==> config.mk <==
export PLATFORM = asap7
export DESIGN_NAME = fwd_scoreboard
export DESIGN_NICKNAME = d
export VERILOG_FILES = /design/src/rtl/riscv_pkg.sv /design/src/rtl/fwd_port_mux.sv /design/src/rtl/fwd_scoreboard.sv
export SDC_FILE = /design/constraint.sdc
export NUM_CORES = 1
export LEC_CHECK = 0
export BUFFER_PORTS_ARGS = -buffer_cell BUFx2_ASAP7_75t_R
export CORE_MARGIN = 2
export CORE_UTILIZATION = 45
export CORNER = TC
export DETAILED_ROUTE_END_ITERATION = 8
export GPL_ROUTABILITY_DRIVEN = 0
export PLACE_DENSITY = 0.8
export SLEW_MARGIN = 20
export SYNTH_ARGS = -nofsm -noshare
export SYNTH_HDL_FRONTEND = slang
export SYNTH_SLANG_ARGS = --single-unit
==> constraint.sdc <==
# times in ps, capacitances in fF
create_clock -name clk -period 395 [get_ports clk]
set_input_delay 98.75 -clock clk [delete_from_list [all_inputs] [get_ports clk]]
set_output_delay 98.75 -clock clk [all_outputs]
set_load 0.5 [all_outputs]
==> src/rtl/riscv_pkg.sv <==
// Shared pipeline constants: datapath sizes, stage indices, per-op-class result latencies.
package riscv_pkg;

  localparam int RV_XLEN = 32;
  localparam int RV_AW   = 5;

  localparam int STG_EX  = 1;
  localparam int STG_MEM = 2;
  localparam int STG_WB  = 3;

  localparam int LAT_ALU  = 1;
  localparam int LAT_LOAD = 2;

  // Latency codes that name no real stage are treated as "ready only at writeback".
  function automatic int norm_lat(input int lat, input int depth);
    return (lat < 1 || lat > depth) ? depth : lat;
  endfunction

endpackage

==> src/rtl/fwd_port_mux.sv <==
// Per-read-port bypass select: youngest matching in-flight write wins; zero-latency combinational.
// Flags need_stall_o when that youngest producer has not yet reached its result-ready stage.
module fwd_port_mux #(
  parameter int XLEN  = 32,
  parameter int AW    = 5,
  parameter int DEPTH = 3,
  parameter int LW    = 2,
  parameter int SW    = 2
) (
  input  logic [DEPTH-1:0]      ent_v_i,
  input  logic [DEPTH*AW-1:0]   ent_rd_i,
  input  logic [DEPTH*LW-1:0]   ent_lat_i,
  input  logic [AW-1:0]         src_addr_i,
  input  logic [XLEN-1:0]       src_rdata_i,
  input  logic [DEPTH*XLEN-1:0] stage_result_i,
  output logic [SW-1:0]         fwd_sel_o,
  output logic [XLEN-1:0]       opnd_o,
  output logic                  need_stall_o
);

  // Walk from oldest to youngest so the last hit (lowest stage) wins.
  always_comb begin
    fwd_sel_o    = '0;
    opnd_o       = src_rdata_i;
    need_stall_o = 1'b0;
    for (int s = DEPTH; s >= 1; s--) begin
      if (ent_v_i[s-1] && (ent_rd_i[(s-1)*AW +: AW] == src_addr_i) && (src_addr_i != '0)) begin
        fwd_sel_o    = SW'(s);
        opnd_o       = stage_result_i[(s-1)*XLEN +: XLEN];
        need_stall_o = (s < int'(ent_lat_i[(s-1)*LW +: LW]));
      end
    end
  end

endmodule

==> src/rtl/fwd_scoreboard.sv <==
// Hazard/forwarding scoreboard: shifts in-flight writes through DEPTH stages, zero-latency bypass and stall.
// Issue backpressure is the stall output; hold freezes the pipeline, flush squashes the stage-1 slot.
module fwd_scoreboard
  import riscv_pkg::*;
#(
  parameter int XLEN  = RV_XLEN,
  parameter int AW    = RV_AW,
  parameter int NRD   = 2,
  parameter int DEPTH = 3,
  parameter int LW    = 2,
  parameter int SW    = $clog2(DEPTH + 1)
) (
  input  logic                  clk,
  input  logic                  reset,
  input  logic                  issue_valid,
  input  logic                  issue_we,
  input  logic [AW-1:0]         issue_rd,
  input  logic [LW-1:0]         issue_lat,
  input  logic [NRD*AW-1:0]     src_addr,
  input  logic [NRD*XLEN-1:0]   src_rdata,
  input  logic [DEPTH*XLEN-1:0] stage_result,
  input  logic                  hold,
  input  logic                  flush,
  output logic                  stall,
  output logic [NRD*SW-1:0]     fwd_sel,
  output logic [NRD*XLEN-1:0]   opnd,
  output logic [31:0]           stall_cnt
);

  logic [DEPTH-1:0]    v_q, v_d;
  logic [DEPTH*AW-1:0] rd_q, rd_d;
  logic [DEPTH*LW-1:0] lat_q, lat_d;
  logic [31:0]         stall_cnt_q, stall_cnt_d;
  logic [NRD-1:0]      need_stall;
  logic                issue_fire;
  logic [LW-1:0]       lat_norm;

  for (genvar i = 0; i < NRD; i++) begin : g_port
    fwd_port_mux #(
      .XLEN (XLEN),
      .AW   (AW),
      .DEPTH(DEPTH),
      .LW   (LW),
      .SW   (SW)
    ) u_mux (
      .ent_v_i       (v_q),
      .ent_rd_i      (rd_q),
      .ent_lat_i     (lat_q),
      .src_addr_i    (src_addr[i*AW +: AW]),
      .src_rdata_i   (src_rdata[i*XLEN +: XLEN]),
      .stage_result_i(stage_result),
      .fwd_sel_o     (fwd_sel[i*SW +: SW]),
      .opnd_o        (opnd[i*XLEN +: XLEN]),
      .need_stall_o  (need_stall[i])
    );
  end

  assign stall      = issue_valid & (|need_stall);
  assign issue_fire = issue_valid & ~stall & ~hold & ~flush;
  assign lat_norm   = LW'(norm_lat(int'(issue_lat), DEPTH));
  assign stall_cnt  = stall_cnt_q;

  always_comb begin
    v_d   = v_q;
    rd_d  = rd_q;
    lat_d = lat_q;
    if (!hold) begin
      v_d[0]        = issue_fire & issue_we & (issue_rd != '0);
      rd_d[0 +: AW] = issue_rd;
      lat_d[0 +: LW] = lat_norm;
      for (int s = 1; s < DEPTH; s++) begin
        v_d[s]             = v_q[s-1];
        rd_d[s*AW +: AW]   = rd_q[(s-1)*AW +: AW];
        lat_d[s*LW +: LW]  = lat_q[(s-1)*LW +: LW];
      end
    end
    // The squashed stage-1 instruction must not surface in stage 2, held or not.
    if (flush) begin
      for (int s = 0; s < 2 && s < DEPTH; s++) begin
        v_d[s] = 1'b0;
      end
    end
  end

  always_comb begin
    stall_cnt_d = stall_cnt_q;
    if (stall && !hold && !flush && (stall_cnt_q != '1)) begin
      stall_cnt_d = stall_cnt_q + 32'd1;
    end
  end

  always_ff @(posedge clk) begin
    if (reset) begin
      v_q         <= '0;
      rd_q        <= '0;
      lat_q       <= '0;
      stall_cnt_q <= '0;
    end else begin
      v_q         <= v_d;
      rd_q        <= rd_d;
      lat_q       <= lat_d;
      stall_cnt_q <= stall_cnt_d;
    end
  end

endmodule

==> key figures, run 1 <==
Synth
  • Post-synth cell types: 36
  • Syn_nets: 912
  • Synth Area per Inst: 0.109 µm²
  • Post-synth top area cell: DFFHQNx1
  • Commonest cells post-synth: AO21x1 (141), OA211x2 (91), INVx1 (62)
  • Syn Inst Count: 729
  • Register area share after synthesis: 0.198
  • Top cell type's share of synthesized area: 0.198
  • Post-synthesis async set-or-reset flop share: 0
  • Count of warnings emitted by yosys: 1
  • Synth Register Bits: 54
  • Top cells by area, synth: DFFHQNx1 (20%), AO21x1 (16%), OA211x2 (13%), OR3x1 (5.2%), OR2x2 (5.1%)
  • Mapped Area: 79.5 µm²
  • Top-count cell post-synth: AO21x1
  • Ys flop type: DFFHQNx1

Timing
  • Post-layout worst setup margin: -87.3 ps
  • Final Slew Violations: 0
  • Number of setup violations in the final report: 86
  • Min Tclk post-route: 482 ps
  • RSZ-0062 raised after global routing: yes
  • Fmax: 2070 MHz
  • Final Hold Vio Count: 0
  • Min Hold Slack: 60.5 ps
  • Final Cycle Share: 1.22
  • Worst-margin pin slew: 107 ps
  • Max_slew headroom: 0.666
  • Setup tns final: -5494 ps
  • Skew final: 4.42 ps

Detailed routing
  • WL/cell: 2.63 µm
  • Initial DRT Pass Iterations: 4
  • Via/cell ratio: 7.56
  • M3 WL: 1350 µm
  • Uppermost layer routed: M6
  • WL final: 3110 µm
  • DRT antenna net count: 0
  • DRC Markers: 0
  • DRT iter0 DRCs: 269
  • Vias: 8,935
  • M4 routed WL: 542 µm
  • WL M2: 1000 µm

Global route
  • Largest net degree at the start of global routing: 45
  • Remaining Overflow, GRT: 0
  • First-pass GRT wire length: 4510 µm
  • Total GRT Usage: 0.117
  • Vias in the first global route: 7,985

Floorplanning
  • Site Rows: 48
  • Die H: 17.3 µm
  • Initial Util: 0.464
  • Die W: 17.3 µm
  • Core Area: 171 µm²
  • Die ar.: 299 µm²
  • # IOs: 284

CTS
  • Latest clock arrival within the worst-skew pair: 61 ps
  • CTS H-tree depth: 2
  • Clock sink total: 54
  • Hold-fix buffers, CTS: 0
  • Num CTS Buffers: 5
  • Root Driver: BUFx4
  • Max clock buf depth: 2
  • CTS tree: done
  • Worst-path clk slew: 32 ps

Layout
  • Syn-to-layout area delta: 46.4%
  • Layout filler cell count: 922
  • Nets: 1,268
  • Cell area after layout: 116 µm²
  • Number of antenna diodes: 0
  • Layout cell share with drive strength beyond 1: 0.599
  • Multi-input gate area: 58.4 µm²
  • Reg area: 15.7 µm²
  • Post-Route Utilization: 0.678

Critical path
  • Worst path max stage delay: 64 ps
  • Worst R2R Setup Slack: -13 ps
  • CP max stage cell: DFFHQNx1
  • Crit-path leading delay family: simple AND/OR/NAND/NOR gates
  • Startpoint types: register
  • Crit path kind: reg2out
  • Most used cell, CP: BUFx3
  • Maximum fanout along the worst path: 17
  • CP endpoint kind: output port
  • R2r worst-path depth: 11
  • Worst path cell trace: BUFx3 > XNOR2x2 > OR4x2 > BUFx6f > OR3x1 > OA211x2 > AO21x1 > BUFx3
  • Worst reg2reg path startpoint: rd_q[6]$_SDFFE_PP0N_
  • Buffer and inverter count on the worst path: 3
  • Worst EP arrival: 384 ps
  • Reg-to-Reg End: stall_cnt[21]$_SDFFE_PP0P_
  • Crit path required time: 296 ps

Worst hold path
  • Hold_sp: stall_cnt[27]$_SDFFE_PP0P_
  • Worst Hold Depth: 1
  • Worst Hold End: stall_cnt[27]$_SDFFE_PP0P_
  • Worst min path class: reg2reg

Power
  • Power per cell area: 3470 mW/mm²
  • Final Power: 403 µW
  • LEAKAGE: 129 nW
  • Worst VDD drop: 0.00202 V

Placement
  • I/O Buffers: 283
  • Post-Place Cell Area: 108 µm²
  • Final HPWL DP: 2360 µm

Job
  • Max Cap Viol: 0

Run status
  • Outcome: finished with violations
  • Failing checks: setup timing
-- flip-flops by register name, summed over array words and instances, names as in the netlist --
register,count
stall_cnt,32
rd_q,15
lat_q,4
v_q,3
-- kinds of logic (layout without fill, tap and decap cells) --
family / count (synthesis) / count (layout) / share of synthesized area
buffers and inverters: 121 / 478 / 0.0945
DFF: 54 / 54 / 0.198
and+or+nand+nor: 255 / 255 / 0.295
AOI/OAI and AO/OA: 272 / 272 / 0.358
xor gates and xnor gates: 27 / 27 / 0.0545
-- timing repair --
action / 4_1_cts / 5_1_grt
cloned: 9 / 3
pin swaps: 29 / 14
endpoints found under the setup margin: 89 / 94
gates resized for setup: 99 / 23
setup buffers: 20 / 11
-- worst max path at each step --
| stage | cells after the start | end | slack, ps | start |
|---|---|---|---|---|
| after detailed placement | 8 | opnd[52] | -74 | src_addr[9] |
| after CTS | 9 | opnd[52] | -83 | rd_q[9]$_SDFFE_PP0N_ |
| after global placement | 8 | opnd[52] | -74 | src_addr[9] |
| final | 8 | opnd[0] | -87 | rd_q[6]$_SDFFE_PP0N_ |
| after floorplan | 7 | opnd[43] | -17 | src_addr[9] |
| after global routing | 9 | opnd[18] | -94 | rd_q[10]$_SDFFE_PP0N_ |
-- cell usage in the layout (no fill, tap or decap), types with 3 or more instances in the layout --
| cell type | n |
|---|---|
| BUFx4f | 5 |
| DFFHQNx1 | 54 |
| NAND3x1 | 3 |
| NOR2x1 | 14 |
| AND4x2 | 3 |
| BUFx6f | 29 |
| OA211x2 | 91 |
| BUFx2 | 222 |
| OR4x1 | 10 |
| AND5x2 | 4 |
| OR4x2 | 4 |
| XOR2x2 | 17 |
| BUFx3 | 141 |
| OR2x2 | 46 |
| OR3x1 | 47 |
| OA21x2 | 8 |
| BUFx12f | 7 |
| BUFx4 | 6 |
| AND4x1 | 6 |
| AO21x1 | 140 |
| INVx5 | 3 |
| AO31x2 | 4 |
| OAI21x1 | 8 |
| AND3x1 | 44 |
| AOI21x1 | 8 |
| AND2x2 | 18 |
| XNOR2x2 | 10 |
| NAND2x2 | 3 |
| OR5x1 | 9 |
| INVx1 | 60 |
| AND2x4 | 19 |
| NAND2x1 | 20 |
-- layer usage --
layer / global-route usage / vias to the layer above
M5: 0.0491 / 6
M6: 0 / 0
M3: 0.217 / 866
M2: 0.248 / 4550
M4: 0.0586 / 164
M7: 0 / -
M1: - / 3349
-- where the power goes --
part | switching [mW] | leakage, nW | internal [mW] | total [mW]
Sequential | 0.00367 | 12.0 | 0.165 | 0.168
Combinational | 0.0567 | 116 | 0.0932 | 0.150
Clock | 0.0566 | 0.981 | 0.0281 | 0.0848
-- metrics by stage --
| stage | instances | worst slack [ps] |
|---|---|---|
| 6_report | 1182 | -87.3 |
| 5_1_grt | 1182 | -94.0 |
| 4_1_cts | 1170 | -82.6 |
| 3_5_place_dp | 1134 | -74.4 |
| 3_3_place_gp | 1134 | -74.1 |
| 2_1_floorplan | 729 | -17.2 |
-- area by class of cell --
type / count / share of cell area
Tap cell: 96 / 0.0241
Sequential cell: 54 / 0.135
Inverter: 62 / 0.0241
Timing Repair inverter: 2 / 0.00226
Clock inverter: 3 / 0.00263
Multi-Input combinational cell: 554 / 0.502
Clock buffer: 5 / 0.00439
Timing Repair Buffer: 406 / 0.305
-- worst reg2reg max path, stage by stage (launching register included) --
cell	delay [ps]
DFFHQNx1	64
BUFx3	23
XNOR2x2	33
OR4x2	56
BUFx12f	28
OR2x2	27
OAI22x1	19
BUFx3	24
AO32x1	37
BUFx6f	27
AND4x1	30
OA211x2	26
Note: power is estimated with default switching activity, not from simulation.
==> run 2, diff against run 1 <==
--- a/config.mk
+++ b/config.mk
@@ -6,12 +6,14 @@
 export NUM_CORES = 1
 export LEC_CHECK = 0
 export BUFFER_PORTS_ARGS = -buffer_cell BUFx2_ASAP7_75t_R
+export CELL_PAD_IN_SITES_DETAIL_PLACEMENT = 2
+export CELL_PAD_IN_SITES_GLOBAL_PLACEMENT = 2
 export CORE_MARGIN = 2
-export CORE_UTILIZATION = 45
+export CORE_UTILIZATION = 25
 export CORNER = TC
 export DETAILED_ROUTE_END_ITERATION = 8
 export GPL_ROUTABILITY_DRIVEN = 0
-export PLACE_DENSITY = 0.8
+export PLACE_DENSITY_LB_ADDON = 0.1
 export SLEW_MARGIN = 20
 export SYNTH_ARGS = -nofsm -noshare
 export SYNTH_HDL_FRONTEND = slang
==> key figures, run 2 (synthesis gave the netlist of run 1 again) <==
Detailed routing
  • WL/cell: 3.12 µm (+19%)
  • DRT antenna net count: 0 (unchanged)
  • Initial DRT Pass Iterations: 4 (unchanged)
  • M3 WL: 1620 µm (+20%)
  • Via/cell ratio: 7.22 (-4.4%)
  • Vias: 8,813 (-1.4%)
  • WL final: 3800 µm (+22%)
  • DRC Markers: 0 (unchanged)
  • WL M2: 1480 µm (+48%)
  • DRT iter0 DRCs: 186 (-31%)
  • M4 routed WL: 434 µm (-20%)

CTS
  • Clock sink total: 54 (unchanged)
  • Hold-fix buffers, CTS: 0 (unchanged)
  • Max clock buf depth: 2 (unchanged)
  • Latest clock arrival within the worst-skew pair: 62 ps (about the same)
  • CTS H-tree depth: 2 (unchanged)
  • Worst-path clk slew: 31 ps (about the same)
  • Num CTS Buffers: 5 (unchanged)
  • Root Driver: BUFx4
  • CTS tree: done

Power
  • Power per cell area: 3490 mW/mm² (+0.63%)
  • LEAKAGE: 131 nW (+1.5%)
  • Worst VDD drop: 0.00151 V (-25%)

Floorplanning
  • Site Rows: 65 (+35%)
  • Core Area: 312 µm² (+82%)
  • Die H: 21.8 µm (+26%)
  • Die ar.: 477 µm² (+59%)
  • # IOs: 284 (unchanged)
  • Initial Util: 0.255 (-0.209)
  • Die W: 21.8 µm (+26%)

Run status
  • Outcome: finished with violations
  • Failing checks: setup timing

Timing
  • Worst-margin pin slew: 104 ps (-2.69 ps)
  • Final Slew Violations: 0 (unchanged)
  • Skew final: 4.47 ps (+0.0488 ps)
  • Setup tns final: -5467 ps (+27.7 ps)
  • Min Hold Slack: 63.3 ps (+2.86 ps)
  • RSZ-0062 raised after global routing: yes
  • Min Tclk post-route: 483 ps (+0.199 ps)
  • Final Cycle Share: 1.22 (about the same)
  • Number of setup violations in the final report: 70 (-19%)
  • Final Hold Vio Count: 0 (unchanged)
  • Post-layout worst setup margin: -87.5 ps (-0.199 ps)
  • Fmax: 2070 MHz (about the same)
  • Max_slew headroom: 0.674 (+0.00840)

Job
  • Max Cap Viol: 0 (unchanged)

Placement
  • Dpl ws: -77.9 ps (-3.50 ps)
  • I/O Buffers: 283 (unchanged)
  • Final HPWL DP: 2960 µm (+25%)

Layout
  • Layout cell share with drive strength beyond 1: 0.603 (+0.00330)
  • Syn-to-layout area delta: 48.9%
  • Nets: 1,273 (+0.39%)
  • Post-Route Utilization: 0.380 (-0.299)
  • Number of antenna diodes: 0 (unchanged)
  • Commonest non-fill, non-tap cell in the layout: BUFx2
  • Most frequent cells in the layout: BUFx2 (209), BUFx3 (155), AO21x1 (140), OA211x2 (91), INVx1 (60)
  • Max FFs per register: 32 (unchanged)

Critical path
  • Crit path kind: reg2out
  • Worst EP arrival: 384 ps (about the same)
  • Startpoint types: register
  • Crit path required time: 296 ps (about the same)
  • Maximum fanout along the worst path: 12 (-5)
  • CP endpoint kind: output port

Global route
  • First-pass GRT wire length: 5260 µm (+17%)
  • Vias in the first global route: 8,222 (+3.0%)
  • Total GRT Usage: 0.0888 (-0.0283)
  • Remaining Overflow, GRT: 0 (unchanged)
  • Largest net degree at the start of global routing: 38 (-16%)

Worst hold path
  • Worst min path class: in2reg
==> run 2: layout make-up <==
| type | count | area [µm²] |
|---|---|---|
| Inverter | 62 | 2.76 |
| Sequential cell | 54 | 15.7 |
| Fill cell | 2071 | 193 |
| Tap cell | 130 | 3.79 |
| Multi-Input combinational cell | 554 | 58.6 |
| Timing Repair Buffer | 413 | 36.6 |
| Clock inverter | 1 | 0.117 |
| Clock buffer | 6 | 0.714 |
==> run 2: layer usage <==
layer  track usage  share of wire  vias to the layer above
M7               0              0                        -
M6               0              0                        0
M5          0.0359          0.069                        0
M4          0.0439           0.11                      181
M3           0.163           0.43                      542
M2           0.193           0.39                     4733
M1               -              -                     3357
==> run 2: stage by stage <==
step	power [mW]	cell area [µm²]	cells
final	0.413	118	1220
after global routing	0.428	118	1220
after CTS	0.412	115	1197
after detailed placement	0.317	111	1179
after global placement	0.316	111	1179
after floorplan	0.249	82.2	729
==> run 2: repair_timing <==
item / 4_1_cts / 5_1_grt
endpoints found under the setup margin: 70 / 81
setup buffers: 8 / 16
gates cloned: 3 / 9
gates resized for setup: 92 / 45
pin swaps: 27 / 38
hold endpoints to repair: 0 / 0
==> run 2: final timing paths <==
| path | from | to | slack, ps | depth (start not counted) |
|---|---|---|---|---|
| worst max-delay path | rd_q[5]$_SDFFE_PP0N_ | opnd[48] | -88 | 9 |
| worst min-delay path | issue_lat[0] | lat_q[1]$_SDFFE_PP0N_ | 63 | 3 |
| worst max register to register | rd_q[6]$_SDFFE_PP0N_ | stall_cnt[21]$_SDFFE_PP0P_ | -2 | 10 |
| worst min register to register | stall_cnt[27]$_SDFFE_PP0P_ | stall_cnt[27]$_SDFFE_PP0P_ | 68 | 2 |
==> run 2: where the power goes <==
group	internal, mW	switching (mW)
Sequential	0.165	0.00335
Combinational	0.0951	0.0579
Clock	0.0357	0.0560
Total	0.296	0.117
==> run 2: critical path, stage by stage (launching register included) <==
cell	delay, ps
DFFHQNx1	66
BUFx3	26
XOR2x2	34
AND5x2	41
NAND2x2	20
BUFx6f	27
OR2x2	26
OA211x2	35
AO21x1	23
BUFx3	17
==> run 3, diff against run 2 <==
--- a/config.mk
+++ b/config.mk
@@ -9,7 +9,7 @@
 export CELL_PAD_IN_SITES_DETAIL_PLACEMENT = 2
 export CELL_PAD_IN_SITES_GLOBAL_PLACEMENT = 2
 export CORE_MARGIN = 2
-export CORE_UTILIZATION = 25
+export CORE_UTILIZATION = 30
 export CORNER = TC
 export DETAILED_ROUTE_END_ITERATION = 8
 export GPL_ROUTABILITY_DRIVEN = 0
==> constraint.sdc (replaced) <==
# times in ps, capacitances in fF
create_clock -name clk -period 590 [get_ports clk]
set_input_delay 147.5 -clock clk [delete_from_list [all_inputs] [get_ports clk]]
set_output_delay 147.5 -clock clk [all_outputs]
set_load 0.5 [all_outputs]
==> key figures, run 3 (synthesis gave the netlist of run 1 again) <==
Run status
  • Outcome: finished clean

Layout
  • Syn-to-layout area delta: 30.5%
  • Commonest non-fill, non-tap cell in the layout: BUFx2
  • Fin cells: 1,109 (-9.1%)
  • Most frequent cells in the layout: BUFx2 (283), AO21x1 (141), OA211x2 (91), INVx1 (62), DFFHQNx1 (54)
  • Nets: 1,173 (-7.9%)
  • Cell area after layout: 104 µm² (-12%)
  • Number of antenna diodes: 0 (unchanged)
  • Layout cell share with drive strength beyond 1: 0.547 (-0.0558)
  • Max FFs per register: 32 (unchanged)
  • Post-Route Utilization: 0.402 (+0.0224)

Critical path
  • Reg-to-Reg End: stall_cnt[7]$_SDFFE_PP0P_
  • Worst EP arrival: 434 ps (+50 ps)
  • R2r worst-path depth: 8 (-2)
  • Startpoint types: input port
  • Crit path required time: 443 ps (+146 ps)
  • Maximum fanout along the worst path: 23 (+11)
  • Worst R2R Setup Slack: 126 ps (+128 ps)
  • Crit path kind: in2out
  • CP startpoint: src_addr[8]
  • Critical Path Sink: opnd[38]
  • CP endpoint kind: output port
  • Worst reg2reg path startpoint: stall_cnt[1]$_SDFFE_PP0P_

Global route
  • Remaining Overflow, GRT: 0 (unchanged)
  • Largest net degree at the start of global routing: 38 (unchanged)
  • Total GRT Usage: 0.0926 (+0.00385)
  • Vias in the first global route: 7,736 (-5.9%)
  • First-pass GRT wire length: 4780 µm (-9.1%)

Timing
  • Worst-margin pin slew: 184 ps (+79.3 ps)
  • Skew final: 5.15 ps (+0.675 ps)
  • Final Cycle Share: 0.985
  • Final Slew Violations: 0 (unchanged)
  • Number of setup violations in the final report: 0 (-100%)
  • Fmax: 1720 MHz
  • Setup tns final: 0 ps (+5467 ps)
  • RSZ-0062 raised after global routing: no
  • Max_slew headroom: 0.427 (-0.248)
  • Final Hold Vio Count: 0 (unchanged)
  • Min Tclk post-route: 581 ps

Floorplanning
  • Initial Util: 0.308 (+0.0531)
  • Die W: 20.3 µm (-7.1%)
  • # IOs: 284 (unchanged)
  • Core Area: 258 µm² (-17%)
  • Site Rows: 59 (-9.2%)
  • Die ar.: 411 µm² (-14%)
  • Die H: 20.3 µm (-7.1%)

Detailed routing
  • Initial DRT Pass Iterations: 4 (unchanged)
  • DRT iter0 DRCs: 154 (-17%)
  • WL/cell: 3.01 µm (-3.4%)
  • Vias: 8,265 (-6.2%)
  • DRC Markers: 0 (unchanged)
  • Via/cell ratio: 7.45 (+3.2%)
  • DRT antenna net count: 0 (unchanged)
  • WL final: 3340 µm (-12%)

CTS
  • Worst-path clk slew: 33 ps (about the same)
  • Clock sink total: 54 (unchanged)
  • Latest clock arrival within the worst-skew pair: 61 ps (about the same)
  • Hold-fix buffers, CTS: 0 (unchanged)
  • CTS H-tree depth: 2 (unchanged)
  • Max clock buf depth: 2 (unchanged)
  • CTS tree: done
  • Root Driver: BUFx4
  • Num CTS Buffers: 5 (unchanged)

Placement
  • I/O Buffers: 283 (unchanged)
  • Post-Place Cell Area: 102 µm² (-7.6%)
  • Placed insts: 1,100 (-6.7%)
  • Final HPWL DP: 2670 µm (-9.9%)

Power
  • Worst VDD drop: 0.00110 V (-27%)
  • Power per cell area: 2660 mW/mm² (-24%)
  • LEAKAGE: 99.0 nW (-24%)

Worst hold path
  • Worst min path class: reg2reg

Job
  • Max Cap Viol: 0 (unchanged)
run 3: cell count changes in the layout (fill, tap and decap cells not counted), moves of 6 or more:
cell,delta
BUFx3,-142
AND2x2,+18
AND2x4,-18
BUFx6f,-20
BUFx2,+74
BUFx12f,-6
run 3: critical path: stages:
cell and delay, ps:
BUFx2 24, OR5x1 56, BUFx3 26, AND3x1 21, BUFx6f 26, AND2x2 29, AO21x1 21, OA211x2 32
AO21x1 23, BUFx2 19
run 3: worst min-delay path by stage:
| stage | start | endpoint | cells past startpoint |
|---|---|---|---|
| detailed placement | stall_cnt[27]$_SDFFE_PP0P_ | stall_cnt[27]$_SDFFE_PP0P_ | 1 |
| finish | stall_cnt[27]$_SDFFE_PP0P_ | stall_cnt[27]$_SDFFE_PP0P_ | 1 |
| global route | stall_cnt[27]$_SDFFE_PP0P_ | stall_cnt[27]$_SDFFE_PP0P_ | 1 |
| CTS | stall_cnt[27]$_SDFFE_PP0P_ | stall_cnt[27]$_SDFFE_PP0P_ | 1 |
| floorplan | stall_cnt[27]$_SDFFE_PP0P_ | stall_cnt[27]$_SDFFE_PP0P_ | 1 |
| global placement | stall_cnt[27]$_SDFFE_PP0P_ | stall_cnt[27]$_SDFFE_PP0P_ | 1 |
run 3: area by class of cell:
type	instances	area, µm²
fill	1832	154
multi-input combinational	554	56.4
timing repair buffer	313	24.2
sequential	54	15.7
tap	118	3.44
inverter	62	2.71
clock buffer	7	1.06
clock inverter	1	0.117
run 3: per-stage QoR:
step	setup slack, ps	hold slack (ps)	power [mW]
3_5_place_dp	11.2	60.1	0.206
6_report	8.71	59.4	0.275
4_1_cts	11.9	59.5	0.277
5_1_grt	1.83	62.1	0.285
2_1_floorplan	64.9	56.8	0.165
3_3_place_gp	11.4	59.4	0.205
run 3: repair_timing:
action	in CTS	in global routing
setup buffers	0	1
endpoints found under the setup margin	0	26
resized for setup	0	1
run 3: layer usage:
layer  share of wire  wire length (µm)  GRT usage
M6                 0                 0          0
M4              0.10               347     0.0390
M7                 0                 0          0
M3              0.42              1390      0.168
M5             0.092               306     0.0471
M2              0.39              1300      0.201
run 3: power breakdown:
group          switching [mW]  total, mW  internal [mW]
combinational          0.0333     0.0869         0.0535
sequential            0.00329      0.114          0.110
clock                  0.0384     0.0750         0.0366
total                  0.0750      0.275          0.200
